$ cat config.mk
export PLATFORM = asap7
export DESIGN_NAME = addsub_fu
export DESIGN_NICKNAME = d
export VERILOG_FILES = /design/src/rtl/addsub_fu.sv
export SDC_FILE = /design/constraint.sdc
export NUM_CORES = 1
export LEC_CHECK = 0
export BUFFER_PORTS_ARGS = -buffer_cell BUFx2_ASAP7_75t_R
export CAP_MARGIN = 20
export CORE_MARGIN = 3
export CORE_UTILIZATION = 45
export CORNER = TC
export DETAILED_ROUTE_END_ITERATION = 16
export PLACE_DENSITY = 0.74
export SLEW_MARGIN = 20
export SYNTH_ARGS = -nofsm -noshare
export SYNTH_HDL_FRONTEND = slang
export SYNTH_SLANG_ARGS = --single-unit
export TNS_END_PERCENT = 10
$ cat constraint.sdc
# times in ps, capacitances in fF
create_clock -name CLK -period 590 [get_ports CLK]
set_input_delay 29.5 -clock CLK [delete_from_list [all_inputs] [get_ports CLK]]
set_output_delay 29.5 -clock CLK [all_outputs]
set_load 3 [all_outputs]
$ cat src/rtl/addsub_fu.sv
// addsub_fu: non-pipelined add/subtract functional unit sitting behind the
// add/sub reservation station. It captures one operation through the
// despacho/confirma handshake, computes the result over a fixed number of
// execute cycles, then requests the common data bus and broadcasts
// {tag, result} in the cycle the arbiter grants it.
module addsub_fu #(
    parameter int LATENCY = 2,   // execute cycles from capture to first cdb_req (1..7)
    parameter int DW      = 16   // operand/result width
) (
    input  logic          CLK,
    input  logic          CLR,        // asynchronous, active-low
    input  logic          despacho,
    input  logic [DW-1:0] Valor1,
    input  logic [DW-1:0] Valor2,
    input  logic [2:0]    OP,
    input  logic [2:0]    ID_in,
    output logic          confirma,
    output logic          busy,
    output logic          cdb_req,
    input  logic          cdb_grant,
    output logic [DW+2:0] CDB,
    output logic          err
);

    // Counter preload: the capture edge already accounts for one execute
    // cycle, so EXEC only needs LATENCY-1 further decrements before finishing.
    localparam logic [2:0] CNT_INIT = 3'(LATENCY - 1);
    localparam logic [2:0] OP_SUB   = 3'b001;
    localparam logic [2:0] TAG_NONE = 3'b000;

    typedef enum logic [1:0] {
        S_IDLE     = 2'd0,
        S_EXEC     = 2'd1,
        S_WAIT_CDB = 2'd2
    } state_t;

    state_t        state_q, state_d;
    logic [DW-1:0] opa_q, opa_d;
    logic [DW-1:0] opb_q, opb_d;
    logic [2:0]    op_q, op_d;
    logic [2:0]    tag_q, tag_d;
    logic [DW-1:0] result_q, result_d;
    logic [2:0]    cnt_q, cnt_d;
    logic          confirma_q, confirma_d;
    logic          err_q, err_d;
    logic          busy_q, busy_d;
    logic          cdb_req_q, cdb_req_d;

    logic [DW-1:0] alu_result;
    logic          bcast;
    logic [DW+2:0] bus_word;

    // ALU: works only on the latched operand copies, so the RS is free to
    // change its operand lines once confirma has been seen.
    always_comb begin
        if (op_q == OP_SUB) begin
            alu_result = opa_q - opb_q;
        end else begin
            alu_result = opa_q + opb_q;
        end
    end

    // Next-state and registered-output logic for the IDLE/EXEC/WAIT_CDB FSM.
    always_comb begin
        state_d    = state_q;
        opa_d      = opa_q;
        opb_d      = opb_q;
        op_d       = op_q;
        tag_d      = tag_q;
        result_d   = result_q;
        cnt_d      = cnt_q;
        cdb_req_d  = cdb_req_q;
        confirma_d = 1'b0;
        err_d      = 1'b0;

        case (state_q)
            S_IDLE: begin
                if (despacho) begin
                    // Both a good and a reserved-tag dispatch are acknowledged
                    // so the RS never stalls on a malformed entry.
                    confirma_d = 1'b1;
                    if (ID_in == TAG_NONE) begin
                        err_d = 1'b1;
                    end else begin
                        opa_d   = Valor1;
                        opb_d   = Valor2;
                        op_d    = OP;
                        tag_d   = ID_in;
                        cnt_d   = CNT_INIT;
                        state_d = S_EXEC;
                    end
                end
            end

            S_EXEC: begin
                if (cnt_q == 3'd0) begin
                    result_d  = alu_result;
                    cdb_req_d = 1'b1;
                    state_d   = S_WAIT_CDB;
                end else begin
                    cnt_d = cnt_q - 3'd1;
                end
            end

            S_WAIT_CDB: begin
                // The broadcast happens combinationally during the granted
                // cycle; this edge just retires the operation.
                if (cdb_grant) begin
                    cdb_req_d = 1'b0;
                    state_d   = S_IDLE;
                end
            end

            default: begin
                cdb_req_d = 1'b0;
                state_d   = S_IDLE;
            end
        endcase

        busy_d = (state_d != S_IDLE);
    end

    // State and datapath registers; CLR wipes everything, including any
    // operation in flight, so no broadcast follows a mid-operation reset.
    always_ff @(posedge CLK or negedge CLR) begin
        if (!CLR) begin
            state_q    <= S_IDLE;
            opa_q      <= '0;
            opb_q      <= '0;
            op_q       <= '0;
            tag_q      <= '0;
            result_q   <= '0;
            cnt_q      <= '0;
            confirma_q <= 1'b0;
            err_q      <= 1'b0;
            busy_q     <= 1'b0;
            cdb_req_q  <= 1'b0;
        end else begin
            state_q    <= state_d;
            opa_q      <= opa_d;
            opb_q      <= opb_d;
            op_q       <= op_d;
            tag_q      <= tag_d;
            result_q   <= result_d;
            cnt_q      <= cnt_d;
            confirma_q <= confirma_d;
            err_q      <= err_d;
            busy_q     <= busy_d;
            cdb_req_q  <= cdb_req_d;
        end
    end

    // A grant only counts while this unit is actually requesting; a stray
    // grant at any other time leaves the bus at zero.
    assign bcast    = cdb_req_q & cdb_grant & (state_q == S_WAIT_CDB);
    assign bus_word = {tag_q, result_q};

    // Per-bit AND gating keeps the bus all-zero whenever we are not driving it.
    generate
        for (genvar gi = 0; gi < DW + 3; gi++) begin : g_cdb_gate
            assign CDB[gi] = bus_word[gi] & bcast;
        end
    endgenerate

    assign confirma = confirma_q;
    assign err      = err_q;
    assign busy     = busy_q;
    assign cdb_req  = cdb_req_q;

endmodule
==> impl_metrics.json, run 1 <==
{
  "routed-via-count": 4922,
  "cp-startpoint": "opb_q[0]",
  "drc": 0,
  "seq_area_frac_synth_pct": 36.0,
  "track_usage_pct": 5.30,
  "drv_slew": 0,
  "status": "completed",
  "worstMarginPinSlew_ps": 231,
  "use_m4_pct": 2.65,
  "synth.distinct_cells": 42,
  "drtPass1Iterations": 3,
  "wl_per_cell_um": 1.93,
  "hold_viol": 0,
  "cts_sinks": 63,
  "final_nets": 692,
  "grt_overflow_total": 0,
  "rrSetupSlack_ps": 115,
  "initial_utilization_pct": 46.1,
  "drive_gt1_share_pct": 38.4,
  "crit_family": "compound AO/OA/AOI/OAI gates",
  "initialDrtViolationCount": 109,
  "tns_ps": 0,
  "dieArea_um2": 329,
  "crit_chain": "OR2x4 > AO21x1 > AND2x2 > FAx1 > INVx1 > AO22x1 > OA211x2 > OA31x2 > OA21x2 > OA211x2 > XNOR2x2 > OA21x2",
  "timing.rr.start": "opb_q[0]",
  "cts_buffer_depth": 2,
  "rsz0062_at_grt": "no",
  "rows": 44,
  "fmax_ghz": 2.10,
  "yosys_warnings": 1,
  "use_m2_pct": 11.4,
  "core-area_um2": 144,
  "dieWidth_um": 18.1,
  "setup_viol": 0,
  "power.leakage_uw": 0.0535,
  "io_pins": 65,
  "synthCells": 485,
  "portBuffers": 64,
  "grt_pass1_vias": 4563,
  "avgSynthCellArea_um2": 0.137,
  "synth_most_common_cell": "DFFASRHQNx1",
  "gp_congestion": 0.571,
  "worst-path-stages": 12,
  "period_minus_slack_ps": 475,
  "fill_cells": 743,
  "synthArstFlopShare_pct": 100,
  "cts_buffers": 9,
  "worst_r2r_path_depth": 12,
  "use_m3_pct": 9.77,
  "min_path_type": "in -> reg",
  "grt_max_degree": 64,
  "fin_crit_sh_pct": 80.6,
  "critPathLaunchType": "flop",
  "cts_max_level": 3,
  "yosys.area.top_type_share_pct": 36.0,
  "critPathMaxStageDelay_ps": 91,
  "hpwl_mm": 1.10,
  "wl_mm": 1.43,
  "cap_violations": 0,
  "busiest_layer": "M2",
  "fp.dieH_um": 18.1,
  "critPathSlowestCell": "DFFASRHQNx1",
  "netlist_area_um2": 66.3,
  "synthToLayoutAreaGrowth_pct": 20.5,
  "diodes": 0,
  "grt_pass1_wl_mm": 2.25,
  "cp.required_ps": 635,
  "ys_ff_latch": 63,
  "synth_ff_type": "DFFASRHQNx1",
  "powerDensity_nw_per_um2": 14600,
  "slew-limit-headroom_pct": 27.8,
  "ant_nets": 0,
  "cts-resized-gates": 0,
  "end_kind": "flop",
  "cts_tree": "built",
  "crit_fanout": 9,
  "r2r_end": "result_q[10]",
  "crit_end": "result_q[10]",
  "path_class": "reg -> reg",
  "vias_per_cell": 6.63,
  "arrival_ps": 521,
  "multiInputGateArea_um2": 38.4,
  "post-route-util_pct": 55.6,
  "ff_latch_area_um2": 23.9,
  "cts.clk_slew.worst_paths_ps": 21,
  "fin_worst_skew_ps": 3.68,
  "synth_top_area_cell": "DFFASRHQNx1",
  "synth.top_cells.by_count": "DFFASRHQNx1 (63), AO21x1 (58), NOR2x1 (53)",
  "crit_buf_inv": 1,
  "cts_root_buffer": "BUFx4",
  "cts_setup_buffers": 0,
  "ys_top_cells_by_area": "DFFASRHQNx1 (36%), AO21x1 (7.7%), NOR2x1 (7.0%), XNOR2x2 (5.1%), NAND2x1 (4.5%)",
  "clk_latency_ps": 64,
  "vdd_drop_max_uv": 3280
}
[registers in the layout, summed over array words and instances, names as in the netlist]
register / flops
cdb_req: 1
cnt_q: 3
confirma: 1
state_q: 2
op_q: 3
err: 1
tag_q: 3
busy: 1
opb_q: 16
result_q: 16
opa_q: 16
[per-stage QoR]
stage          instances  hold WS [ps]  worst slack [ps]  power (µW)  cell area [µm²]
6_report             742          2.87               115        1170             79.9
5_1_grt              742         0.486               104        1220             79.9
4_1_cts              732        0.0589               119        1170             79.1
3_5_place_dp         671          54.7               120        1060             73.9
3_3_place_gp         671          54.3               128        1050             73.9
2_1_floorplan        547          8.34               142        1000             69.0
[cell usage in the layout (no fill, tap or decap), types with 2 or more instances in the layout]
cell,synthesis,final
OR4x1,4,4
OR2x2,9,9
AND3x1,32,32
MAJx2,6,6
XNOR2x2,21,21
BUFx10,0,3
NAND3x1,3,3
TIEHIx1,1,63
INVx1,33,33
AOI22x1,4,4
OAI21x1,9,9
XOR2x2,9,9
AOI21x1,3,3
NOR2x1,53,53
DFFASRHQNx1,63,63
OA21x2,19,19
AO21x1,58,58
OR3x1,12,12
OA211x2,8,8
NAND2x1,34,34
BUFx2,24,119
AO22x1,4,4
AND5x1,3,3
BUFx4,0,9
INVx4,0,2
AO211x2,3,3
AOI221x1,4,4
AO221x1,2,2
AND2x2,24,24
AND4x1,8,8
OA31x2,6,6
AO32x1,8,8
OA33x2,3,3
[metal layers]
metal  vias up  routed length [µm]
M2        2622                 542
M6           0                   0
M7           -                   0
M5           0                  78
M1        1950                   -
M3         292                 648
M4          58                 160
[kinds of logic after synthesis]
logic type                 count (synthesis)  share of synthesized area [%]
AOI/OAI and AO/OA                        135                           23.8
xor gates and xnor gates                  30                           7.26
adders and majority gates                  7                           1.50
buffers and inverters                     63                           5.92
DFF                                       63                           36.0
other                                      1                         0.0660
and+or+nand+nor                          186                           25.5
[tightest hold or removal path, stage by stage]
cell and delay [ps]:
BUFx2 16, BUFx2 17, AO21x1 20
[timing repair]
item / in CTS / in global routing
endpoints found under the hold margin: 39 / 10
setup endpoints to repair: 0 / 0
hold buffers: 45 / 10
[power breakdown]
| part | switching (µW) | internal (µW) |
|---|---|---|
| clock network | 47.8 | 56.3 |
| registers | 86.6 | 212 |
| logic | 358 | 408 |
[worst min-delay path by stage]
stage,start,endpoint,slack (ps),cells after the start
after floorplan,CLR,busy,8,0
after global placement,Valor2[6],opb_q[6],54,2
after detailed placement,Valor2[6],opb_q[6],55,2
after CTS,Valor2[12],opb_q[12],0.06,3
after global routing,Valor1[7],opa_q[7],0.5,3
final,Valor2[11],opb_q[11],3,3
[area by class of cell]
type                            count  share of cell area [%]
Multi-Input combinational cell    358                    48.1
Inverter                           34                    1.88
Clock inverter                      3                   0.310
Sequential cell                    63                    29.9
Clock buffer                       13                    2.14
Tap cell                           88                    3.21
Tie cell                           63                    3.45
Timing Repair Buffer              120                    11.0
Power figures use the tool's default switching activity.
==> run 2, diff against run 1 <==
- ABC_AREA: not set -> 1
- PLACE_DENSITY: 0.74 -> 0.77
- clock period: 590 -> 400 ps (I/O delays scaled with it)
==> impl_metrics.json, run 2 <==
{
  "crit_chain": "NAND2x2 > NOR2x2 > BUFx6f > BUFx3 > OA21x2 > OAI21x1 > NAND2x1 > NOR2x1 > NAND2x1 > AOI21x1 > AND2x2 > NAND2x1 > AOI21x1 > OAI21x1 > NAND2x2",
  "fin_crit_sh_pct": 99.6,
  "core-area_um2": 144,
  "synth_top_area_cell": "DFFASRHQNx1",
  "cts_buffers": 9,
  "grt_pass1_vias": 4646,
  "crit_family": "simple AND/OR/NAND/NOR gates",
  "tns_ps": 0,
  "rows": 44,
  "track_usage_pct": 5.09,
  "initial_utilization_pct": 46.3,
  "crit_top_cell": "NAND2x1",
  "cts.clk_slew.worst_paths_ps": 24,
  "synthArstFlopShare_pct": 100,
  "synth.top_cells.by_count": "NOR2x1 (109), DFFASRHQNx1 (63), INVx1 (61)",
  "fmax_ghz": 2.51,
  "critPathMaxStageDelay_ps": 73,
  "synth.distinct_cells": 35,
  "vdd_drop_max_uv": 5000,
  "synth_ff_type": "DFFASRHQNx1",
  "wl_per_cell_um": 1.60,
  "drtPass1Iterations": 2,
  "arrival_ps": 444,
  "layout_common_cells": "BUFx2 (145), NOR2x1 (109), DFFASRHQNx1 (63), TIEHIx1 (63), INVx1 (59)",
  "final_common_cell": "BUFx2",
  "fp.dieH_um": 18.2,
  "setup_viol": 0,
  "drv_slew": 0,
  "fin_worst_skew_ps": 4.15,
  "portBuffers": 64,
  "worst-path-stages": 15,
  "initialDrtViolationCount": 84,
  "crit_fanout": 5,
  "grt_pass1_wl_mm": 2.17,
  "wl_mm": 1.36,
  "synth_most_common_cell": "NOR2x1",
  "clk_latency_ps": 64,
  "period_minus_slack_ps": 398,
  "yosys.area.top_type_share_pct": 35.9,
  "drive_gt1_share_pct": 36.8,
  "whs_path_depth": 4,
  "worstMarginPinSlew_ps": 209,
  "cts_max_level": 3,
  "final_nets": 797,
  "cap_violations": 0,
  "routed-via-count": 4864,
  "vias_per_cell": 5.74,
  "cts_buffer_depth": 2,
  "critPathSlowestCell": "DFFASRHQNx1",
  "cts_sinks": 63,
  "dp_slack_ps": -14.2,
  "slew-limit-headroom_pct": 34.7,
  "hold_viol": 0,
  "rsz0062_at_grt": "yes",
  "power.leakage_uw": 0.0606,
  "critPathLaunchType": "flop",
  "reg_top3": "opa_q: 16 flops, opb_q: 16 flops, result_q: 16 flops",
  "status": "completed",
  "cts_root_buffer": "BUFx4",
  "use_m4_pct": 1.95,
  "ys_ff_latch": 63,
  "grt_max_degree": 77,
  "ant_nets": 0,
  "gp_congestion": 0.537,
  "hpwl_mm": 1.06,
  "worst_slack_ps": 1.71,
  "busiest_layer": "M3",
  "grt_overflow_total": 0,
  "fill_cells": 711,
  "powerDensity_nw_per_um2": 21400,
  "cp.required_ps": 446,
  "synthCells": 510,
  "end_kind": "flop",
  "drc": 0,
  "min_path_type": "in -> reg",
  "seq_area_frac_synth_pct": 35.9,
  "use_m3_pct": 10.3,
  "avgSynthCellArea_um2": 0.130,
  "cts_tree": "built",
  "use_m2_pct": 10.2,
  "dieArea_um2": 330,
  "worst_r2r_path_depth": 15,
  "fin_total_pwr_uw": 1870,
  "io_pins": 65,
  "path_class": "reg -> reg",
  "post-route-util_pct": 60.9,
  "diodes": 0,
  "crit_buf_inv": 2,
  "yosys_warnings": 1,
  "synthToLayoutAreaGrowth_pct": 31.6,
  "ys_top_cells_by_area": "DFFASRHQNx1 (36%), NOR2x1 (14%), AO21x1 (7.0%), AOI21x1 (6.7%), OAI21x1 (5.6%)",
  "netlist_area_um2": 66.5,
  "dieWidth_um": 18.2
}
## run 2: per-stage QoR
step                instance area [µm²]  hold WS, ps  instances
finish                             87.5         7.18        847
global route                       87.5         2.09        847
CTS                                85.5         1.99        828
detailed placement                 77.1         44.9        727
global placement                   77.1         44.8        727
floorplan                          69.2        -1.16        572
## run 2: power breakdown
| group | internal, µW | switching, µW | total, µW |
|---|---|---|---|
| Sequential | 305 | 94.7 | 399 |
| Clock | 77.2 | 75.1 | 152 |
| Combinational | 603 | 714 | 1320 |
| Total | 985 | 884 | 1870 |
## run 2: path summary, 6_finish.rpt
path / from / end / slack [ps]
setup / recovery: op_q[2] / result_q[15] / 2
hold / removal: Valor2[4] / opb_q[4] / 7
setup reg to reg: op_q[2] / result_q[15] / 2
hold reg to reg: cnt_q[1] / cnt_q[1] / 56
max in group asynchronous: CLR / opa_q[13] / 273
min in group asynchronous: CLR / confirma / 9
## run 2: layout make-up
class                           count  area (µm²)  area share, %
Multi-Input combinational cell    366        38.6           44.1
Sequential cell                    63        23.9           27.3
Timing Repair Buffer              188        14.7           16.9
Inverter                           63        2.83           3.23
Tie cell                           63        2.76           3.15
Tap cell                           88        2.57           2.93
Clock buffer                       12        1.53           1.75
Clock inverter                      4       0.598          0.683
## run 2: layer usage
layer	share of wire [%]	wire, µm
M2	36	490
M3	50	672
M4	8.8	120
M5	5.4	73
M6	0	0
M7	0	0
## run 2: logic make-up (layout without fill, tap and decap cells)
| kind of cell | after synthesis | after routing | share of synthesized area, % |
|---|---|---|---|
| AOI/OAI and AO/OA | 133 | 133 | 21.2 |
| other | 1 | 63 | 0.0658 |
| xor gates and xnor gates | 25 | 25 | 6.10 |
| and+or+nand+nor | 205 | 206 | 30.0 |
| buffers and inverters | 81 | 267 | 6.21 |
| adders and majority gates | 2 | 2 | 0.504 |
| DFF | 63 | 63 | 35.9 |
## run 2: what timing repair did
action	4_1_cts	5_1_grt
hold buffers	80	1
gates resized for setup	0	6
setup buffers	4	18
endpoints found under the hold margin	84	2
gates cloned	1	0
endpoints found under the setup margin	3	7
pin swaps	3	20
## run 2: worst reg2reg max path, delay by kind of cell, from the launching register on
| family | cells | stage delay [ps] |
|---|---|---|
| simple gates | 8 | 164 |
| compound gates | 5 | 100 |
| flops | 1 | 73 |
| buf+inv | 2 | 44 |
==> run 3, diff against run 2 <==
- MAX_ROUTING_LAYER: not set -> M5
==> impl_metrics.json, run 3 (synthesized netlist as in run 2, its figures left out) <==
{
  "status": "complete, but fails checks",
  "violations": "negative hold slack",
  "crit_fanout": 6,
  "layout_common_cells": "BUFx2 (144), NOR2x1 (109), DFFASRHQNx1 (63), TIEHIx1 (63), INVx1 (58)",
  "setup_viol": 0,
  "grt_pass1_wl_mm": 2.21,
  "worstMarginPinSlew_ps": 207,
  "diodes": 0,
  "vdd_drop_max_uv": 5540,
  "ant_nets": 0,
  "fin_total_pwr_uw": 1850,
  "multiInputGateArea_um2": 38.6,
  "timing.rr.start": "op_q[2]",
  "period_minus_slack_ps": 391,
  "whs_ps": -5.48,
  "synthToLayoutAreaGrowth_pct": 30.1,
  "initialDrtViolationCount": 62,
  "drc": 0,
  "fin_cells": 839,
  "cts_max_level": 3,
  "fin_crit_sh_pct": 97.8,
  "final_common_cell": "BUFx2",
  "post-route-util_pct": 60.2,
  "cts_buffers": 9,
  "io_pins": 65,
  "cts.clk_slew.worst_paths_ps": 24,
  "r2r_end": "result_q[15]",
  "numPlacedInstances": 727,
  "grt_overflow_total": 0,
  "critPathLaunchType": "flop",
  "slew-limit-headroom_pct": 35.3,
  "powerDensity_nw_per_um2": 21400,
  "cts_tree": "built",
  "wl_mm": 1.34,
  "cts_buffer_depth": 2,
  "hold_viol": 5,
  "path_class": "reg -> reg",
  "fmax_ghz": 2.56,
  "drtPass1Iterations": 2,
  "track_usage_pct": 6.67,
  "reg_top3": "opa_q: 16 flops, opb_q: 16 flops, result_q: 16 flops",
  "grt_pass1_vias": 4635,
  "drv_slew": 0,
  "min_path_type": "in -> async",
  "clk_latency_ps": 64,
  "core-area_um2": 144,
  "initial_utilization_pct": 46.3,
  "ff_latch_area_um2": 23.9,
  "place_area_um2": 77.1,
  "fill_cells": 719,
  "wl_per_cell_um": 1.59,
  "end_kind": "flop",
  "fin_worst_skew_ps": 4.21,
  "grt_max_degree": 77,
  "gp_congestion": 0.590,
  "arrival_ps": 437,
  "worst_r2r_path_depth": 14,
  "portBuffers": 64,
  "hpwl_mm": 1.06,
  "dieArea_um2": 330,
  "fp.dieH_um": 18.2,
  "final_nets": 789,
  "rows": 44,
  "cp.required_ps": 446,
  "rsz0062_at_grt": "yes",
  "final_area_um2": 86.5,
  "power.leakage_uw": 0.0594,
  "cts_root_buffer": "BUFx4",
  "cap_violations": 0,
  "cts_sinks": 63,
  "vias_per_cell": 5.78,
  "dieWidth_um": 18.2,
  "tns_ps": 0,
  "drive_gt1_share_pct": 36.2,
  "rrSetupSlack_ps": 9,
  "routed-via-count": 4848
}
-- run 3: cell count changes in the layout (fill, tap and decap cells not counted), sizes merged --
cell / before / now
CKINVDC: 1 / 0
BUF: 200 / 192
INV: 66 / 67
-- run 3: worst max path at each step --
| stage | startpoint | to | slack (ps) | cells past startpoint |
|---|---|---|---|---|
| 2_1_floorplan | opb_q[0] | result_q[15] | -5 | 14 |
| 3_3_place_gp | op_q[1] | result_q[15] | -4 | 14 |
| 3_5_place_dp | op_q[1] | result_q[15] | -14 | 14 |
| 4_1_cts | opb_q[2] | result_q[15] | 1 | 15 |
| 5_1_grt | op_q[1] | result_q[14] | -9 | 14 |
| 6_report | op_q[2] | result_q[15] | 9 | 14 |
-- run 3: cell type report --
class	count	share of cell area, %
clock buffer	12	1.77
inverter	63	3.29
clock inverter	4	0.472
sequential	63	27.6
multi-input combinational	366	44.6
tie	63	3.19
tap	88	2.97
timing repair buffer	180	16.1
-- run 3: report_power, final --
group          leakage (µW)  switching [µW]  total [µW]  internal (µW)
registers            0.0107            95.0         400            305
clock network       0.00251            77.1         155           77.6
logic                0.0463             708        1290            587
total                0.0594             880        1850            969
-- run 3: critical path, cell delays in order, from the launching register on --
cell and delay [ps]:
DFFASRHQNx1 72, NAND2x2 25, NOR2x2 23, BUFx3 26
NOR2x1 15, NOR2x2 18, XOR2x2 42, XOR2x2 34
NOR2x1 16, AOI21x1 23, NOR2x1 17, NOR2x1 13
AOI21x1 14, OAI21x1 15, NAND2x2 16
-- run 3: layer usage --
layer / track usage, % / wire [µm] / vias up
M4: 1.83 / 118 / 51
M5: 2.40 / 77 / 0
M3: 10.2 / 653 / 208
M7: - / 0 / -
M1: - / - / 2017
M2: 10.5 / 485 / 2572
M6: - / 0 / 0
-- run 3: per-stage QoR --
step / hold WS (ps) / setup slack, ps
3_5_place_dp: 44.9 / -13.6
6_report: -5.48 / 8.95
2_1_floorplan: -1.16 / -4.70
5_1_grt: 0.912 / -8.84
3_3_place_gp: 44.8 / -4.22
4_1_cts: 2.24 / 1.34
-- run 3: timing repair --
action | 4_1_cts | 5_1_grt
setup buffers | 6 | 9
gates resized for setup | 0 | 4
pin swaps | 2 | 12
endpoints found under the hold margin | 83 | 0
hold buffers | 80 | 0
cloned | 1 | 0
endpoints found under the setup margin | 3 | 7
